This design was run with a modified .lib file in place of the original IHP SG13G2 PDK's. Gate delays, capacitances and power were changed (see the excerpt below), so these are not the results of the original IHP SG13G2. The PDK's .lef, .gds and wire RC files are unchanged.

[src/rtl/pong_match_ctrl_if.sv]
// Match controller bus: game inputs from the ball mover/buttons,
// serve command, paddle gate and renderer outputs.
interface pong_match_ctrl_if #(
    parameter int SCORE_W = 4
);
    logic               start;
    logic               frame_tick;
    logic               miss_left;
    logic               miss_right;
    logic               ball_start;
    logic               serve_right;
    logic               paddles_en;
    logic [SCORE_W-1:0] score1;
    logic [SCORE_W-1:0] score2;
    logic [2:0]         state_o;
    logic [1:0]         winner;

    modport master (
        input  start, frame_tick, miss_left, miss_right,
        output ball_start, serve_right, paddles_en,
        output score1, score2, state_o, winner
    );

    modport slave (
        output start, frame_tick, miss_left, miss_right,
        input  ball_start, serve_right, paddles_en,
        input  score1, score2, state_o, winner
    );
endinterface

[src/rtl/pong_match_ctrl.sv]
// Pong match sequencer: serve countdown, rally, point pause,
// scoring and game-over, with registered outputs.
module pong_match_ctrl #(
    parameter int WIN_SCORE   = 7,
    parameter int SERVE_TICKS = 120,
    parameter int POINT_TICKS = 60,
    parameter int SCORE_W     = 4
) (
    input  logic clk,
    input  logic rst_n,
    pong_match_ctrl_if.master bus
);
    localparam int MAXT = (SERVE_TICKS > POINT_TICKS) ?
                          SERVE_TICKS : POINT_TICKS;
    localparam int TW = $clog2(MAXT + 1);
    localparam logic [TW-1:0] SERVE_LAST = TW'(SERVE_TICKS - 1);
    localparam logic [TW-1:0] POINT_LAST = TW'(POINT_TICKS - 1);
    localparam logic [SCORE_W-1:0] WIN = SCORE_W'(WIN_SCORE);

    typedef enum logic [2:0] {
        IDLE  = 3'd0,
        SERVE = 3'd1,
        PLAY  = 3'd2,
        POINT = 3'd3,
        OVER  = 3'd4
    } state_e;

    state_e             state_q, state_d;
    logic [TW-1:0]      tick_q, tick_d;
    logic [SCORE_W-1:0] s1_q, s1_d, s2_q, s2_d;
    logic [SCORE_W-1:0] s1_inc, s2_inc;
    logic [1:0]         win_q, win_d;
    logic               dir_q, dir_d;
    logic               bs_q, bs_d;
    logic               pad_q, pad_d;
    logic               start_q;
    logic               start_rise;
    logic               ml, mr;

    assign start_rise = bus.start & ~start_q;
    assign ml = bus.miss_left;
    assign mr = bus.miss_right;
    assign s1_inc = s1_q + SCORE_W'(1);
    assign s2_inc = s2_q + SCORE_W'(1);

    always_comb begin
        state_d = state_q;
        tick_d  = tick_q;
        s1_d    = s1_q;
        s2_d    = s2_q;
        win_d   = win_q;
        dir_d   = dir_q;
        bs_d    = 1'b0;
        unique case (state_q)
            IDLE, OVER: begin
                if (start_rise) begin
                    s1_d    = '0;
                    s2_d    = '0;
                    win_d   = 2'd0;
                    dir_d   = 1'b1;
                    state_d = SERVE;
                end
            end
            SERVE: begin
                if (bus.frame_tick) begin
                    if (tick_q == SERVE_LAST) begin
                        bs_d    = 1'b1;
                        state_d = PLAY;
                    end else begin
                        tick_d = tick_q + TW'(1);
                    end
                end
            end
            PLAY: begin
                unique case (1'b1)
                    (ml & mr): state_d = POINT;
                    (ml & ~mr): begin
                        s2_d  = s2_inc;
                        dir_d = 1'b0;
                        if (s2_inc == WIN) begin
                            win_d   = 2'd2;
                            state_d = OVER;
                        end else begin
                            state_d = POINT;
                        end
                    end
                    (mr & ~ml): begin
                        s1_d  = s1_inc;
                        dir_d = 1'b1;
                        if (s1_inc == WIN) begin
                            win_d   = 2'd1;
                            state_d = OVER;
                        end else begin
                            state_d = POINT;
                        end
                    end
                    default: ;
                endcase
            end
            POINT: begin
                if (bus.frame_tick) begin
                    if (tick_q == POINT_LAST) begin
                        state_d = SERVE;
                    end else begin
                        tick_d = tick_q + TW'(1);
                    end
                end
            end
            default: state_d = IDLE;
        endcase
        // every state entry restarts the frame countdown
        if (state_d != state_q) begin
            tick_d = '0;
        end
        pad_d = (state_d == SERVE) || (state_d == PLAY);
    end

    always_ff @(posedge clk or negedge rst_n) begin
        if (!rst_n) begin
            state_q <= IDLE;
            tick_q  <= '0;
            s1_q    <= '0;
            s2_q    <= '0;
            win_q   <= 2'd0;
            dir_q   <= 1'b1;
            bs_q    <= 1'b0;
            pad_q   <= 1'b0;
            start_q <= 1'b0;
        end else begin
            state_q <= state_d;
            tick_q  <= tick_d;
            s1_q    <= s1_d;
            s2_q    <= s2_d;
            win_q   <= win_d;
            dir_q   <= dir_d;
            bs_q    <= bs_d;
            pad_q   <= pad_d;
            start_q <= bus.start;
        end
    end

    assign bus.ball_start  = bs_q;
    assign bus.serve_right = dir_q;
    assign bus.paddles_en  = pad_q;
    assign bus.score1      = s1_q;
    assign bus.score2      = s2_q;
    assign bus.state_o     = state_q;
    assign bus.winner      = win_q;
endmodule
[src/flat_wrapper.sv]
// flat-port wrapper written by rule: the top's interface ports become plain ports
module pong_match_ctrl_flat 
#(
    parameter int WIN_SCORE   = 7,
    parameter int SERVE_TICKS = 120,
    parameter int POINT_TICKS = 60,
    parameter int SCORE_W     = 4
)
  (clk, rst_n, bus_start, bus_frame_tick, bus_miss_left, bus_miss_right, bus_ball_start, bus_serve_right, bus_paddles_en, bus_score1, bus_score2, bus_state_o, bus_winner);
  pong_match_ctrl_if #(.SCORE_W(SCORE_W)) bus_i ();
  input  logic clk;
  input  logic rst_n;
  input wire logic [$bits(bus_i.start)-1:0] bus_start;
  input wire logic [$bits(bus_i.frame_tick)-1:0] bus_frame_tick;
  input wire logic [$bits(bus_i.miss_left)-1:0] bus_miss_left;
  input wire logic [$bits(bus_i.miss_right)-1:0] bus_miss_right;
  output wire logic [$bits(bus_i.ball_start)-1:0] bus_ball_start;
  output wire logic [$bits(bus_i.serve_right)-1:0] bus_serve_right;
  output wire logic [$bits(bus_i.paddles_en)-1:0] bus_paddles_en;
  output wire logic [$bits(bus_i.score1)-1:0] bus_score1;
  output wire logic [$bits(bus_i.score2)-1:0] bus_score2;
  output wire logic [$bits(bus_i.state_o)-1:0] bus_state_o;
  output wire logic [$bits(bus_i.winner)-1:0] bus_winner;
  assign bus_i.start = bus_start;
  assign bus_i.frame_tick = bus_frame_tick;
  assign bus_i.miss_left = bus_miss_left;
  assign bus_i.miss_right = bus_miss_right;
  assign bus_ball_start = bus_i.ball_start;
  assign bus_serve_right = bus_i.serve_right;
  assign bus_paddles_en = bus_i.paddles_en;
  assign bus_score1 = bus_i.score1;
  assign bus_score2 = bus_i.score2;
  assign bus_state_o = bus_i.state_o;
  assign bus_winner = bus_i.winner;
  pong_match_ctrl #(.WIN_SCORE(WIN_SCORE), .SERVE_TICKS(SERVE_TICKS), .POINT_TICKS(POINT_TICKS), .SCORE_W(SCORE_W)) u_core (.clk(clk), .rst_n(rst_n), .bus(bus_i));
endmodule
[config.mk]
export PLATFORM = ihp-sg13g2
export DESIGN_NAME = pong_match_ctrl_flat
export DESIGN_NICKNAME = d
export VERILOG_FILES = /design/src/rtl/pong_match_ctrl_if.sv /design/src/rtl/pong_match_ctrl.sv /design/src/flat_wrapper.sv
export SDC_FILE = /design/constraint.sdc
export NUM_CORES = 1
export LEC_CHECK = 0
export BUFFER_PORTS_ARGS = -buffer_cell sg13g2_buf_2
export CORE_UTILIZATION = 56
export CTS_CLUSTER_SIZE = 6
export DETAILED_ROUTE_END_ITERATION = 16
export GPL_ROUTABILITY_DRIVEN = 0
export GPL_TIMING_DRIVEN = 0
export LIB_FILES = /design/modified/sg13g2_stdcell_typ_1p20V_25C.lib
export PLACE_DENSITY = 0.81
export SYNTH_ARGS = -nofsm -noshare
export SYNTH_HDL_FRONTEND = slang
export SYNTH_SLANG_ARGS = --single-unit
[constraint.sdc]
create_clock -name clk -period 0.9 [get_ports clk]
set_input_delay 0.045 -clock clk [delete_from_list [all_inputs] [get_ports clk]]
set_output_delay 0.045 -clock clk [all_outputs]
set_load 0.01 [all_outputs]
[ihp-sg13g2_excerpts/config.mk]
# Excerpt of ihp-sg13g2/config.mk
# The design's config.mk overrides what is set with ?=.
export DONT_USE_CELLS += \
sg13g2_lgcp_1 \
sg13g2_sighold \
sg13g2_slgcp_1 \
sg13g2_dfrbp_2
export MIN_ROUTING_LAYER    ?= Metal2
export MAX_ROUTING_LAYER    ?= Metal5
[ihp-sg13g2_excerpts/tech.lef]
# Excerpt of ihp-sg13g2/lef/sg13g2_tech.lef
LAYER Metal1
  TYPE ROUTING ;
  DIRECTION HORIZONTAL ;
  PITCH 0.42 ;
  WIDTH 0.16 ;
END Metal1
LAYER Metal2
  TYPE ROUTING ;
  DIRECTION VERTICAL ;
  PITCH 0.48 ;
  WIDTH 0.20 ;
END Metal2
LAYER Metal3
  TYPE ROUTING ;
  DIRECTION HORIZONTAL ;
  PITCH 0.42 ;
  WIDTH 0.20 ;
END Metal3
LAYER Metal4
  TYPE ROUTING ;
  DIRECTION VERTICAL ;
  PITCH 0.48 ;
  WIDTH 0.20 ;
END Metal4
LAYER Metal5
  TYPE ROUTING ;
  DIRECTION HORIZONTAL ;
  PITCH 0.42 ;
  WIDTH 0.20 ;
END Metal5
# Excerpt of ihp-sg13g2/lef/sg13g2_stdcell.lef
SITE CoreSite
  CLASS CORE ;
  SIZE 0.48 BY 3.78 ;
END CoreSite
[ihp-sg13g2_excerpts/setRC.tcl]
# Excerpt of ihp-sg13g2/setRC.tcl
# kohm/um and pF/um, for estimates until the routed wires are extracted.
set_layer_rc -layer Metal2 -resistance 2.53519E-03 -capacitance 1.69121E-04
set_layer_rc -layer Metal3 -resistance 1.54329E-03 -capacitance 1.82832E-04
set_layer_rc -layer Metal4 -resistance 6.31424E-04 -capacitance 1.66454E-04
set_layer_rc -layer Metal5 -resistance 6.84051E-04 -capacitance 8.57431E-05
set_wire_rc -signal -resistance 2.07259E-03 -capacitance 1.73072E-04
set_wire_rc -clock -resistance 2.48603E-03 -capacitance 1.44812E-04
[ihp-sg13g2_excerpts/modified/cells.lib]
/* modified .lib: these are not the original PDK's values */
/* Excerpt of the modified library that the flow read. Cells: for some kinds of gate, the type with
   the most instances after synthesis of run 1. It also covers part of the worst setup path after
   layout of run 1. Delay tables are given for some arcs of that path, cut to the rows and columns
   near its slews and loads. Where several tables fit an arc's edges, the slowest sets its delay;
   tables that set no delay on this path are left out. The other tables are samples, cut to their
   first index points. Other cells, attributes and tables are omitted. */
/* /design/modified/sg13g2_stdcell_typ_1p20V_25C.lib (modified) */
library (sg13g2_stdcell_typ_1p20V_25C) {
  delay_model : table_lookup;
  capacitive_load_unit (1,pf);
  leakage_power_unit : "1pW";
  time_unit : "1ns";
  voltage_unit : "1V";
  nom_voltage : 1.2;
  power_lut_template (POWER_7x7ds1) {
    variable_1 : input_transition_time;
    variable_2 : total_output_net_capacitance;
  }
  lu_table_template (TIMING_DELAY_7x7ds1) {
    variable_1 : input_net_transition;
    variable_2 : total_output_net_capacitance;
  }
  power_lut_template (passive_POWER_7x1ds1) {
    variable_1 : input_transition_time;
  }
  cell (sg13g2_a21o_2) {
    area : 14.5152;
    pin (X) {
      direction : "output";
      function : "((A1*A2)+B1)";
      max_capacitance : 0.6;
      timing () {
        related_pin : "A2";
        timing_sense : positive_unate;
        timing_type : combinational;
        when : "!B1";
        cell_fall (TIMING_DELAY_7x7ds1) {
          index_1 ("0.0186, 0.0966");
          index_2 ("0.001, 0.0468, 0.078");
          values ( \
            "0.0892371, 0.144194, 0.170735", \
            "0.111999, 0.166998, 0.193719" \
          );
        }
      }
    }
    pin (A1) {
      direction : "input";
      capacitance : 0.00249291;
    }
    pin (A2) {
      direction : "input";
      capacitance : 0.00248745;
    }
    pin (B1) {
      direction : "input";
      capacitance : 0.00236374;
    }
  }
  cell (sg13g2_a22oi_1) {
    area : 10.8486;
    cell_leakage_power : 70.8212;
    pin (Y) {
      direction : "output";
      function : "!((A1*A2)+(B1*B2))";
      max_capacitance : 0.3;
    }
    pin (A1) {
      direction : "input";
      capacitance : 0.0026691;
    }
    pin (A2) {
      direction : "input";
      capacitance : 0.00266229;
    }
    pin (B1) {
      direction : "input";
      capacitance : 0.00261257;
    }
    pin (B2) {
      direction : "input";
      capacitance : 0.00259324;
    }
  }
  cell (sg13g2_and2_1) {
    area : 9.072;
    cell_leakage_power : 77.0616;
    pin (X) {
      direction : "output";
      function : "(A*B)";
      max_capacitance : 0.3;
      timing () {
        related_pin : "A";
        timing_sense : positive_unate;
        timing_type : combinational;
        cell_rise (TIMING_DELAY_7x7ds1) {
          index_1 ("0.0186, 0.0966, 0.174");
          index_2 ("0.001, 0.0234, 0.039");
          values ( \
            "0.0364636, 0.0742951, 0.0983318", \
            "0.054168, 0.0925348, 0.11653", \
            "0.065786, 0.104607, 0.128726" \
          );
        }
      }
    }
    pin (A) {
      direction : "input";
      capacitance : 0.00259341;
    }
    pin (B) {
      direction : "input";
      capacitance : 0.00258684;
    }
  }
  cell (sg13g2_buf_1) {
    area : 7.2576;
    cell_leakage_power : 69.4997;
    pin (X) {
      direction : "output";
      function : "A";
      max_capacitance : 0.3;
      timing () {
        related_pin : "A";
        timing_sense : positive_unate;
        timing_type : combinational;
        cell_rise (TIMING_DELAY_7x7ds1) {
          index_1 ("0.0186, 0.0966");
          index_2 ("0.001, 0.0234");
          values ( \
            "0.0283295, 0.0657295", \
            "0.0472954, 0.08506" \
          );
        }
      }
    }
    pin (A) {
      direction : "input";
      capacitance : 0.00215022;
    }
  }
  cell (sg13g2_dfrbpq_1) {
    area : 48.9888;
    cell_leakage_power : 321.625;
    pin (Q) {
      direction : "output";
      function : "IQ";
      max_capacitance : 0.3;
      timing () {
        related_pin : "CLK";
        timing_sense : non_unate;
        timing_type : rising_edge;
        cell_rise (TIMING_DELAY_7x7ds1) {
          index_1 ("0.0186, 0.0966, 0.174");
          index_2 ("0.0234, 0.039, 0.0648");
          values ( \
            "0.221556, 0.264872, 0.336742", \
            "0.259702, 0.303134, 0.374646", \
            "0.28525, 0.328671, 0.400172" \
          );
        }
      }
    }
    pin (CLK) {
      direction : "input";
      capacitance : 0.00216035;
      internal_power () {
        rise_power (passive_POWER_7x1ds1) {
          index_1 ("0.0186, 0.0966");
          values ( \
            "0.00784323, 0.00756895" \
          );
        }
      }
    }
    pin (D) {
      direction : "input";
      capacitance : 0.0011073;
    }
    pin (RESET_B) {
      direction : "input";
      capacitance : 0.00396759;
    }
    ff (IQ,IQN) {
      clear : "RESET_B'";
      clocked_on : "CLK";
      next_state : "D";
    }
  }
  cell (sg13g2_inv_1) {
    area : 5.4432;
    cell_leakage_power : 39.062;
    pin (Y) {
      direction : "output";
      function : "!(A)";
      max_capacitance : 0.3;
      timing () {
        related_pin : "A";
        timing_sense : negative_unate;
        timing_type : combinational;
        cell_rise (TIMING_DELAY_7x7ds1) {
          index_1 ("0.0186, 0.0966");
          index_2 ("0.001, 0.0234, 0.039");
          values ( \
            "0.0131614, 0.054334, 0.0820077", \
            "0.0254934, 0.0815226, 0.110299" \
          );
        }
      }
    }
    pin (A) {
      direction : "input";
      capacitance : 0.00266673;
    }
  }
  cell (sg13g2_nand2_1) {
    area : 7.2576;
    cell_leakage_power : 38.1854;
    pin (Y) {
      direction : "output";
      function : "!(A*B)";
      max_capacitance : 0.3;
      timing () {
        related_pin : "B";
        timing_sense : negative_unate;
        timing_type : combinational;
        cell_fall (TIMING_DELAY_7x7ds1) {
          index_1 ("0.0966, 0.174");
          index_2 ("0.001, 0.0234");
          values ( \
            "0.0459647, 0.127096", \
            "0.0569578, 0.151196" \
          );
        }
      }
      internal_power () {
        related_pin : "B";
        rise_power (POWER_7x7ds1) {
          index_1 ("0.0186, 0.0966, 0.174");
          index_2 ("0.001, 0.0234");
          values ( \
            "0.0022826, 0.00245524", \
            "0.00210409, 0.00229595", \
            "0.00224022, 0.00222379" \
          );
        }
      }
    }
    pin (A) {
      direction : "input";
      capacitance : 0.00227988;
    }
    pin (B) {
      direction : "input";
      capacitance : 0.00235271;
    }
  }
  cell (sg13g2_nand2_2) {
    area : 10.8864;
    pin (Y) {
      direction : "output";
      function : "!(A*B)";
      max_capacitance : 0.6;
      timing () {
        related_pin : "A";
        timing_sense : negative_unate;
        timing_type : combinational;
        cell_rise (TIMING_DELAY_7x7ds1) {
          index_1 ("0.0186, 0.0966");
          index_2 ("0.001, 0.0468");
          values ( \
            "0.0157425, 0.0667537", \
            "0.0300084, 0.099601" \
          );
        }
      }
    }
    pin (A) {
      direction : "input";
      capacitance : 0.00441738;
    }
    pin (B) {
      direction : "input";
      capacitance : 0.00451337;
    }
  }
  cell (sg13g2_nor2_1) {
    area : 7.2576;
    cell_leakage_power : 38.974;
    pin (Y) {
      direction : "output";
      function : "!(A+B)";
      max_capacitance : 0.3;
      timing () {
        related_pin : "A";
        timing_sense : negative_unate;
        timing_type : combinational;
        cell_rise (TIMING_DELAY_7x7ds1) {
          index_1 ("0.0186, 0.0966");
          index_2 ("0.001, 0.0234, 0.039");
          values ( \
            "0.0293635, 0.121042, 0.183887", \
            "0.0459274, 0.142828, 0.205885" \
          );
        }
      }
    }
    pin (A) {
      direction : "input";
      capacitance : 0.00334475;
    }
    pin (B) {
      direction : "input";
      capacitance : 0.00321097;
    }
  }
  cell (sg13g2_o21ai_1) {
    area : 9.072;
    cell_leakage_power : 86.1152;
    pin (Y) {
      direction : "output";
      function : "!((A1+A2)*B1)";
      max_capacitance : 0.3;
      timing () {
        related_pin : "A1";
        timing_sense : negative_unate;
        timing_type : combinational;
        cell_fall (TIMING_DELAY_7x7ds1) {
          index_1 ("0.0186, 0.0966");
          index_2 ("0.001, 0.0234");
          values ( \
            "0.0366107, 0.111693", \
            "0.0578376, 0.139478" \
          );
        }
      }
      internal_power () {
        related_pin : "B1";
        rise_power (POWER_7x7ds1) {
          index_1 ("0.0186, 0.0966, 0.174");
          index_2 ("0.001, 0.0234");
          values ( \
            "0.00181245, 0.00236207", \
            "0.00164831, 0.00210947", \
            "0.001807, 0.00195466" \
          );
        }
      }
    }
    pin (A1) {
      direction : "input";
      capacitance : 0.00360756;
    }
    pin (A2) {
      direction : "input";
      capacitance : 0.00357444;
    }
    pin (B1) {
      direction : "input";
      capacitance : 0.0034343;
    }
  }
  cell (sg13g2_or4_1) {
    area : 14.5152;
    cell_leakage_power : 94.3228;
    pin (X) {
      direction : "output";
      function : "(A+B+C+D)";
      max_capacitance : 0.3;
      timing () {
        related_pin : "B";
        timing_sense : positive_unate;
        timing_type : combinational;
        cell_fall (TIMING_DELAY_7x7ds1) {
          index_1 ("0.0186, 0.0966, 0.174");
          index_2 ("0.001, 0.0234, 0.039");
          values ( \
            "0.130554, 0.193146, 0.222836", \
            "0.149653, 0.212358, 0.242178", \
            "0.163913, 0.227057, 0.257047" \
          );
        }
      }
    }
    pin (A) {
      direction : "input";
      capacitance : 0.00191501;
    }
    pin (B) {
      direction : "input";
      capacitance : 0.00184789;
    }
    pin (C) {
      direction : "input";
      capacitance : 0.00182365;
    }
    pin (D) {
      direction : "input";
      capacitance : 0.00176289;
    }
  }
  cell (sg13g2_xor2_1) {
    area : 14.5152;
    cell_leakage_power : 83.1677;
    pin (X) {
      direction : "output";
      function : "(A^B)";
      max_capacitance : 0.3;
      timing () {
        related_pin : "A";
        timing_sense : non_unate;
        timing_type : combinational;
        cell_rise (TIMING_DELAY_7x7ds1) {
          index_1 ("0.0186, 0.0966, 0.174");
          index_2 ("0.001, 0.0234, 0.039");
          values ( \
            "0.0317121, 0.10296, 0.151758", \
            "0.0471634, 0.120834, 0.169791", \
            "0.056619, 0.13588, 0.185246" \
          );
        }
      }
    }
    pin (A) {
      direction : "input";
      capacitance : 0.00528565;
    }
    pin (B) {
      direction : "input";
      capacitance : 0.00472476;
    }
  }
}
The following results are with the modified .lib, not the original.
# Cells and area after synthesis of run 1, for the excerpt's cell types
# lib_cell n area_um2
set synth_cells_by_type {}
lappend synth_cells_by_type {dfrbpq_1 24 1175.7}
lappend synth_cells_by_type {o21ai_1 15 136.1}
lappend synth_cells_by_type {nand2_1 15 108.9}
lappend synth_cells_by_type {nor2_1 11 79.8}
lappend synth_cells_by_type {inv_1 10 54.4}
lappend synth_cells_by_type {xor2_1 6 87.1}
lappend synth_cells_by_type {a22oi_1 4 43.4}
lappend synth_cells_by_type {or4_1 3 43.5}
lappend synth_cells_by_type {and2_1 3 27.2}
lappend synth_cells_by_type {buf_1 2 14.5}
lappend synth_cells_by_type {a21o_2 1 14.5}
lappend synth_cells_by_type {nand2_2 1 10.9}
lappend synth_cells_by_type {{types not in the excerpt (19)} 52 557.0}
lappend synth_cells_by_type {total 147 2353.1}

# Cell delays on the worst setup path of the routed design of run 1
# Loads are pin plus wire capacitance. Wire resistance can move a delay away from a plain table lookup.
dict set report layout_launch {
  kind {reg2reg}
  launch_clock_arrival_ns 0.1034
}
# lib_cell arc edge_in_out wire_delay_in_ns input_transition_ns fanout load_cap_pF cell_delay_ns
set layout_path_arcs {}
lappend layout_path_arcs {dfrbpq_1 {CLK to Q} {rise to rise} 0.0000 0.0353 7 0.0305 0.2491}
lappend layout_path_arcs {nand2_1 {B to Y} {rise to fall} 0.0005 0.1293 3 0.0127 0.0959}
lappend layout_path_arcs {or4_1 {B to X} {fall to fall} 0.0001 0.0742 2 0.0083 0.1645}
lappend layout_path_arcs {a21o_2 {A2 to X} {fall to fall} 0.0001 0.0410 4 0.0173 0.1153}
lappend layout_path_arcs {nand2_2 {A to Y} {fall to rise} 0.0001 0.0359 4 0.0223 0.0443}
lappend layout_path_arcs {o21ai_1 {A1 to Y} {rise to fall} 0.0002 0.0527 1 0.0030 0.0528}
dict set report layout_path_end {
  t_arrival_ns 0.8265
  required_ns 0.8838
  path_slack_ns 0.0573
}

The following results are with the modified .lib, not the original.
==> results of run 1 <==
## per-layer routing
layer	routed length [microns]	GRT usage	vias to the layer above
Metal1	-	-	614
Metal2	2420	0.184	552
Metal3	1710	0.0901	44
Metal4	233	0	0
Metal5	0	0	-
## stage by stage
step           cell area [sq um]  power, uW
2_1_floorplan               2350       1870
3_3_place_gp                2540       2080
3_5_place_dp                2590       2120
4_1_cts                     2650       2420
5_1_grt                     2700       2610
6_report                    2700       2430
## final cells by class
| class | instances | share of cell area |
|---|---|---|
| inverters | 10 | 0.0201 |
| repair buffers | 33 | 0.107 |
| plain buffers | 3 | 0.0141 |
| clock buffers | 5 | 0.0168 |
| multi-input cells | 110 | 0.405 |
| flip-flops and latches | 24 | 0.436 |
## registers in the layout, summed over array words and instances (netlist names)
register / flops
u_core.bus.ball_start: 1
u_core.bus.score1: 4
u_core.bus.serve_right: 1
u_core.start_q: 1
u_core.bus.state_o: 3
u_core.bus.paddles_en: 1
u_core.tick_q: 7
u_core.bus.score2: 4
u_core.bus.winner: 2
## final timing paths
check	from	endpoint	slack, ns	depth (start not counted)
max in group asynchronous	rst_n	u_core.bus.score2[2]	0.59	3
setup / recovery	u_core.tick_q[0]	u_core.tick_q[5]	0.06	5
min in group asynchronous	rst_n	u_core.tick_q[6]	0.15	2
setup reg to reg	u_core.tick_q[0]	u_core.tick_q[5]	0.06	5
hold / removal	bus_frame_tick	u_core.tick_q[0]	0.10	3
hold reg to reg	u_core.bus.serve_right	u_core.bus.serve_right	0.27	2
## power breakdown
part	internal, uW	switching [uW]	total [uW]
sequential	1260	181	1440
combinational	335	378	714
clock	100	177	277
total	1700	737	2430
## synthesized netlist by cell type, drive strengths merged
library cell,n
dfrbpq,24
nand2,16
o21ai,15
nand3,13
nor2,12
inv,10
nand4,6
nor3,6
xor2,6
nor4,5
a22oi,4
nand2b,4
or4,4
a21oi,3
and2,3
buf,3
nor2b,3
or2,3
a21o,2
nand3b,2
and3,1
and4,1
xnor2,1
## cells by family after synthesis
| kind of cell | synth area share |
|---|---|
| buffers and inverters | 0.0393 |
| xor gates and xnor gates | 0.0432 |
| DFF | 0.500 |
| and+or+nand+nor | 0.318 |
| AOI/OAI and AO/OA | 0.0994 |
## what timing repair did
item                                    CTS  global route
setup buffers                             0             5
hold endpoints to repair                  1             0
hold buffers                              1             0
endpoints found under the setup margin    0            16
resized for setup                         0             5
## worst max-delay path, delay by kind of cell, from the launching register on
kind             cells  cell delay (ns)
flip-flops           1             0.25
AO/OA/AOI/OAI        2             0.17
AND/OR/NAND/NOR      3             0.30
==> metrics.md, run 1 <==
| Metric | Value |
|---|---|
| Area occupied by multi-input gates | 1100 sq um |
| Sequential area share after synthesis | 0.500 |
| Worst-Margin Slew | 0.159 ns |
| Final period util | 0.936 |
| Htree depth | 2 |
| Share of layout cells above drive strength 1 | 0.211 |
| Die area | 9970 sq um |
| CP max FO | 7 |
| Clk slew on worst S/H paths | 0.04 ns |
| P_leak | 0.0651 uW |
| Area Growth Syn to Fin | 14.9% |
| Final WL | 4370 microns |
| Crit start category | flip-flop |
| Commonest cells after routing, fill and taps aside | 28 x buf_2, 22 x dfrbpq_1, 15 x nand2_1, 15 x o21ai_1, 13 x nand3_1 |
| Crit-path cells | nand2_1, or4_1, a21o_2, nand2_2, o21ai_1 |
| Clock buffer depth | 2 |
| Max incr delay on CP | 0.25 ns |
| Routed WL per cell | 23.6 microns |
| Sink Count | 24 |
| Worst path required time | 0.88 ns |
| Initial core utilization | 0.605 |
| Max-fanout violation count | 0 |
| # fillers | 191 |
| Achievable Freq | 1.19 GHz |
| Final ANT Viol Nets | 0 |
| Largest net degree at the start of global routing | 9 |
| CP arrival | 0.83 ns |
| Status | finished clean |
| WHS | 0.102 ns |
| Finish-stage setup viols | 0 |
| Initial antenna violation count | 0 |
| Pre-Repair DR Iteration Count | 4 |
| #FFs+latches synth | 24 |
| Total routing usage reported by global routing | 0.0656 |
| I/O pins | 22 |
| Vias | 1210 |
| Max VDD drop | 7.54 mV |
| Row Count | 16 |
| DRT iter0 DRCs | 146 |
| Root buffer cell | buf_2 |
| Core box area | 3890 sq um |
| Tap cells | 0 |
| Mean post-synth cell area | 16.0 sq um |
| Most common cell after layout, fill and taps aside | buf_2 |
| Number of max-cap violations | 0 |
| Share of the synthesized area in the top cell type | 0.500 |
| Clock Latency Late Sink | 0.10 ns |
| Width of the die | 99.8 microns |
| Placed Instances | 174 |
| Power Density | 901 nW/um^2 |
| Fin worst setup slack | 0.0573 ns |
| Post-Syn Nets | 153 |
| # DRC | 0 |
| Num CTS Buffers | 5 |
| Final hold violations | 0 |
| Final setup skew | 0.00503 ns |
| Reg area | 1180 sq um |
| RSZ-0062 raised after global routing | false |
| Yosys top cell by area | dfrbpq_1 |
| First-pass GRT wire length | 7140 microns |
| Rel. slew slack | 0.937 |
| Number of global-route vias before repair | 1182 |
| DIE HEIGHT | 99.8 microns |
| Setup TNS | 0 ns |
| Pins over their slew limit | 0 |
| Nets | 193 |
| Syn Std Cell Area | 2350 sq um |
| Mapped Cells | 147 |
| Synth warn | 1 |
| Crit. End Element | flip-flop |
| Vias per cell | 6.54 |
| Total congestion overflow | 0 |
| Final non-filler cell total | 185 |
| Port Buf Inserts | 21 |
| Post-DP HPWL | 3240 microns |
| Diode count | 0 |
| Synth top area cells | dfrbpq_1 50%, o21ai_1 5.8%, nand3_1 5.0% |
| Synth cell types | 31 |
| Minimum clock period | 0.843 ns |
| Critical path class | flip-flop to flip-flop |
| Crit path max-delay cell type | dfrbpq_1 |
| Layout Utilization | 0.695 |
| Pre-CTS setup slack | 0.0497 ns |
| TritonCTS clock tree | built |
| Hold Crit Class | input port to flip-flop |
(Power assumes the default switching activity.)
==> inputs of run 2 (changes only) <==
CORE_UTILIZATION = 60   (was 56)
PLACE_DENSITY = 0.86   (was 0.81)
clock period = 1 ns   (was 0.9 ns; I/O delays follow)
The following results are with the modified .lib, not the original.
==> run 2 against run 1 <==
Critical endpoint is now u_core.tick_q[2]; worst hold slack better by 0.0049 ns; final cell count down 2.7%; via count down 2.6%; combinational power down 12%; sequential power down 9.7%; largest cell class unchanged; utilization up 1.3 points; sequential cell count unchanged; fmax down 4.7%; non-clock buffer count down 5; first-iteration DRC count down 0.68%; clock-buffer cell count unchanged.
==> metrics.md, run 2 (synthesis gave the netlist of run 1 again) <==
| Metric | Value |
|---|---|
| Htree depth | 2 (unchanged) |
| Biggest register | u_core.tick_q (unchanged) |
| Final ANT Viol Nets | 0 (unchanged) |
| Post-CTS setup buffers | 0 (unchanged) |
| Final non-filler cell total | 180 (was 185) |
| Flop2flop setup slack | 0.12 ns (was 0.06 ns) |
| Row Count | 16 (unchanged) |
| Nets | 188 (was 193) |
| Num CTS Buffers | 5 (unchanged) |
| Crit start category | flip-flop (unchanged) |
| Largest net degree at the start of global routing | 9 (unchanged) |
| Pins over their slew limit | 0 (unchanged) |
| DIE HEIGHT | 97.6 microns (was 99.8 microns) |
| Setup TNS | 0 ns (unchanged) |
| CP arrival | 0.86 ns (was 0.83 ns) |
| Worst path required time | 0.98 ns (was 0.88 ns) |
| Status | finished clean (unchanged) |
| Area Growth Syn to Fin | 12.6% (was 14.9%) |
| Finish-stage setup viols | 0 (unchanged) |
| Vias | 1178 (was 1210) |
| Most common cell after layout, fill and taps aside | buf_2 (unchanged) |
| Post-DP HPWL | 3320 microns (was 3240 microns) |
| Rel. slew slack | 0.917 (was 0.937) |
| Area occupied by multi-input gates | 1090 sq um (was 1100 sq um) |
| Max reg flops | 7 (unchanged) |
| Crit. End Element | flip-flop (unchanged) |
| # fillers | 183 (was 191) |
| Final WL | 4230 microns (was 4370 microns) |
| Clock Latency Late Sink | 0.10 ns (about the same) |
| Width of the die | 97.6 microns (was 99.8 microns) |
| Diode count | 0 (unchanged) |
| Worst-Margin Slew | 0.208 ns (was 0.159 ns) |
| Routed WL per cell | 23.5 microns (was 23.6 microns) |
| Final setup skew | 0.00244 ns (was 0.00503 ns) |
| RSZ-0062 raised after global routing | false (unchanged) |
| Achievable Freq | 1.13 GHz (was 1.19 GHz) |
| Final period util | 0.884 (was 0.936) |
| DRT iter0 DRCs | 145 (was 146) |
| Max VDD drop | 4.76 mV (was 7.54 mV) |
| Clock buffer depth | 2 (unchanged) |
| Max-fanout violation count | 0 (unchanged) |
| Minimum clock period | 0.884 ns (was 0.843 ns) |
| Critical path class | flip-flop to flip-flop (unchanged) |
| Number of max-cap violations | 0 (unchanged) |
| Root buffer cell | buf_2 (unchanged) |
| Sink Count | 24 (unchanged) |
| I/O pins | 22 (unchanged) |
| Placed Instances | 174 (unchanged) |
| Share of layout cells above drive strength 1 | 0.194 (was 0.211) |
| Port Buf Inserts | 21 (unchanged) |
| Final Total Pwr | 2180 uW (was 2430 uW) |
| Reg area | 1180 sq um (about the same) |
| Initial core utilization | 0.628 (was 0.605) |
| Tap cells | 0 (unchanged) |
| Fin worst setup slack | 0.116 ns (was 0.0573 ns) |
| # DRC | 0 (unchanged) |
| P_leak | 0.0610 uW (was 0.0651 uW) |
| Final hold violations | 0 (unchanged) |
| Hold Crit Class | input port to flip-flop (unchanged) |
| Commonest cells after routing, fill and taps aside | 26 x buf_2, 23 x dfrbpq_1, 15 x nand2_1, 15 x o21ai_1, 13 x nand3_1 (was 28 x buf_2, 22 x dfrbpq_1, 15 x nand2_1, 15 x o21ai_1, 13 x nand3_1) |
| Vias per cell | 6.54 (about the same) |
| Die area | 9530 sq um (was 9970 sq um) |
| Power Density | 823 nW/um^2 (was 901 nW/um^2) |
| Total routing usage reported by global routing | 0.0693 (was 0.0656) |
| Total congestion overflow | 0 (unchanged) |
| Pre-Repair DR Iteration Count | 4 (unchanged) |
| First-pass GRT wire length | 7110 microns (was 7140 microns) |
| Pre-CTS setup slack | 0.119 ns (was 0.0497 ns) |
| TritonCTS clock tree | built (unchanged) |
| Layout Utilization | 0.708 (was 0.695) |
| Core box area | 3740 sq um (was 3890 sq um) |
| CP max FO | 8 (was 7) |
| Number of global-route vias before repair | 1182 (unchanged) |
| Clk slew on worst S/H paths | 0.03 ns (was 0.04 ns) |
| Initial antenna violation count | 0 (unchanged) |
## run 2: cell type report
type / count / area share
Multi-Input combinational cell: 110 / 0.409
Buffer: 3 / 0.0144
Sequential cell: 24 / 0.444
Timing Repair Buffer: 28 / 0.0945
Clock buffer: 5 / 0.0171
Inverter: 10 / 0.0205
## run 2: critical path, cell delays in order, from the launching register on
cell,delay (ns)
dfrbpq_1,0.19
buf_8,0.04
buf_1,0.07
or4_1,0.15
a22oi_1,0.08
a21o_2,0.08
nand2_2,0.06
o21ai_1,0.08
## run 2: final timing paths
| check | end | cells after the start | startpoint |
|---|---|---|---|
| setup / recovery | u_core.tick_q[2] | 7 | u_core.bus.state_o[2] |
| hold / removal | u_core.tick_q[0] | 3 | bus_frame_tick |
| setup reg to reg | u_core.tick_q[2] | 7 | u_core.bus.state_o[2] |
| hold reg to reg | u_core.bus.serve_right | 2 | u_core.bus.serve_right |
| max in group asynchronous | u_core.bus.state_o[1] | 3 | rst_n |
| min in group asynchronous | u_core.tick_q[1] | 2 | rst_n |
## run 2: through the flow
| stage | instance area (sq um) | hold slack (ns) |
|---|---|---|
| CTS | 2630 | 0.00618 |
| global route | 2650 | 0.0982 |
| global placement | 2540 | 0.120 |
| finish | 2650 | 0.107 |
| floorplan | 2350 | 0.0822 |
| detailed placement | 2590 | 0.121 |
## run 2: repair_timing
| item | in CTS | in global routing |
|---|---|---|
| setup endpoints to repair | 0 | 1 |
| hold buffers | 0 | 1 |
| endpoints found under the hold margin | 0 | 1 |
| gates resized for setup | 0 | 1 |
## run 2: routing by layer
layer	wire, microns	vias up	share of wire	GRT usage
Metal1	-	603	-	-
Metal2	2140	520	0.51	0.179
Metal3	1810	55	0.43	0.103
Metal4	284	0	0.067	0.00684
Metal5	0	-	0	0
## run 2: power by group
| part | switching, uW | internal (uW) |
|---|---|---|
| clock | 157 | 90.0 |
| sequential | 169 | 1130 |
| combinational | 344 | 287 |
==> inputs of run 3 (changes only) <==
REMOVE_ABC_BUFFERS = 1   (was unset)
The following results are with the modified .lib, not the original.
==> run 3 against run 2 <==
Design area down 2.1%; critical endpoint is now u_core.bus.winner[0]; clock-buffer cell count unchanged; global-route usage down 0.39 points; sequential cell count unchanged.
==> metrics.md, run 3 (synthesis gave the netlist of run 1 again) <==
| Metric | Value |
|---|---|
| DRT iter0 DRCs | 64 (was 145) |
| Biggest register | u_core.tick_q (unchanged) |
| R2R Path End | u_core.bus.winner[0] (was u_core.tick_q[2]) |
| Largest net degree at the start of global routing | 9 (unchanged) |
| Width of the die | 97.6 microns (unchanged) |
| Initial core utilization | 0.628 (unchanged) |
| Status | finished clean (unchanged) |
| Num CTS Buffers | 5 (unchanged) |
| Hold Path Depth | 1 (was 3) |
| Max-fanout violation count | 0 (unchanged) |
| Finish-stage setup viols | 0 (unchanged) |
| Worst-Margin Slew | 0.184 ns (was 0.208 ns) |
| Achievable Freq | 1.13 GHz (about the same) |
| Clk slew on worst S/H paths | 0.03 ns (about the same) |
| Area Growth Syn to Fin | 10.3% (was 12.6%) |
| RSZ-0062 raised after global routing | false (unchanged) |
| Commonest cells after routing, fill and taps aside | 26 x buf_2, 24 x dfrbpq_1, 15 x nand2_1, 15 x o21ai_1, 13 x nand3_1 (was 26 x buf_2, 23 x dfrbpq_1, 15 x nand2_1, 15 x o21ai_1, 13 x nand3_1) |
| Diode count | 0 (unchanged) |
| Pins over their slew limit | 0 (unchanged) |
| Power Density | 831 nW/um^2 (was 823 nW/um^2) |
| Reg-to-Reg Start | u_core.bus.state_o[0] (was u_core.bus.state_o[2]) |
| Routed WL per cell | 22.9 microns (was 23.5 microns) |
| CP arrival | 0.87 ns (was 0.86 ns) |
| Post-CTS setup buffers | 0 (unchanged) |
| I/O pins | 22 (unchanged) |
| Final ANT Viol Nets | 0 (unchanged) |
| Total congestion overflow | 0 (unchanged) |
| Hold Buf Count CTS | 0 (unchanged) |
| Pre-Repair DR Iteration Count | 4 (unchanged) |
| Nets | 184 (was 188) |
| Clock Latency Late Sink | 0.10 ns (about the same) |
| Number of global-route vias before repair | 1132 (was 1182) |
| Port Buf Inserts | 21 (unchanged) |
| Row Count | 16 (unchanged) |
| Share of layout cells above drive strength 1 | 0.188 (was 0.194) |
| Core box area | 3740 sq um (unchanged) |
| TritonCTS clock tree | built (unchanged) |
| Setup TNS | 0 ns (unchanged) |
| Final Total Pwr | 2160 uW (was 2180 uW) |
| Total routing usage reported by global routing | 0.0654 (was 0.0693) |
| Initial antenna violation count | 0 (unchanged) |
| Final WL | 4040 microns (was 4230 microns) |
| Max reg flops | 7 (unchanged) |
| Worst-case reg-to-reg path depth | 5 (was 7) |
| Worst path required time | 0.99 ns (was 0.98 ns) |
| Htree depth | 2 (unchanged) |
| Final setup skew | 0.0101 ns (was 0.00244 ns) |
| Crit. End Element | flip-flop (unchanged) |
| Root buffer cell | buf_2 (unchanged) |
| Crit start category | flip-flop (unchanged) |
| Post-DP HPWL | 3210 microns (was 3320 microns) |
| Flop2flop setup slack | 0.12 ns (about the same) |
| Sink Count | 24 (unchanged) |
| Vias | 1138 (was 1178) |
| Tap cells | 0 (unchanged) |
| HP Start | bus_start (was bus_frame_tick) |
| Most common cell after layout, fill and taps aside | buf_2 (unchanged) |
| Final period util | 0.882 (was 0.884) |
| Die area | 9530 sq um (unchanged) |
| Number of max-cap violations | 0 (unchanged) |
| Vias per cell | 6.47 (was 6.54) |
| Post-cts sizing count | 0 (unchanged) |
| CP max FO | 8 (unchanged) |
| Hold Crit Class | input port to flip-flop (unchanged) |
| Clock buffer depth | 2 (unchanged) |
| # fillers | 179 (was 183) |
| WHS Endpoint | u_core.start_q (was u_core.tick_q[0]) |
| Critical path class | flip-flop to flip-flop (unchanged) |
| Rel. slew slack | 0.927 (was 0.917) |
| P_leak | 0.0640 uW (was 0.0610 uW) |
| # DRC | 0 (unchanged) |
| Final hold violations | 0 (unchanged) |
| DIE HEIGHT | 97.6 microns (unchanged) |
| Minimum clock period | 0.882 ns (was 0.884 ns) |
| First-pass GRT wire length | 6850 microns (was 7110 microns) |
| Max VDD drop | 7.91 mV (was 4.76 mV) |
-- run 3: cell type report --
cell class,count,area (sq um),area share
multi-input combinational,110,1090,0.418
sequential,24,1180,0.453
timing repair buffer,27,234,0.0902
clock buffer,5,45.4,0.0175
inverter,10,54.4,0.0210
-- run 3: where the power goes --
part	switching (uW)	internal [uW]
sequential	160	1130
clock	165	90.4
combinational	328	281
total	652	1500
-- run 3: how the worst max path moves through the flow --
stage,start,end,slack (ns),cells after the start
2_1_floorplan,u_core.bus.state_o[0],u_core.bus.winner[0],0.23,5
3_3_place_gp,u_core.bus.state_o[0],u_core.bus.winner[0],0.16,5
3_5_place_dp,u_core.bus.state_o[0],u_core.bus.winner[0],0.14,5
4_1_cts,u_core.bus.state_o[0],u_core.bus.winner[0],0.13,5
5_1_grt,u_core.bus.state_o[0],u_core.bus.state_o[1],0.05,5
6_report,u_core.bus.state_o[0],u_core.bus.winner[0],0.12,5
-- run 3: per-layer routing --
layer   share of wire  routed length, microns  GRT usage
Metal3           0.43                    1730     0.0968
Metal2           0.55                    2240      0.175
Metal5              0                       0          0
Metal4          0.017                      67          0
-- run 3: per-stage QoR --
stage	area, sq um	instances	hold slack, ns	utilization	setup slack [ns]
after global placement	2510	165	0.120	0.669	0.163
after detailed placement	2550	171	0.121	0.681	0.145
final	2590	176	0.0140	0.693	0.118
after floorplan	2320	144	0.0822	-	0.226
after global routing	2590	176	0.0000377	0.693	0.0484
after CTS	2590	176	0.0118	0.693	0.126
-- run 3: critical path, stage by stage, from the launching register on --
cell	delay [ns]
dfrbpq_1	0.24
nand2b_2	0.13
nor2_2	0.07
nand3_1	0.12
or4_1	0.16
and3_1	0.05
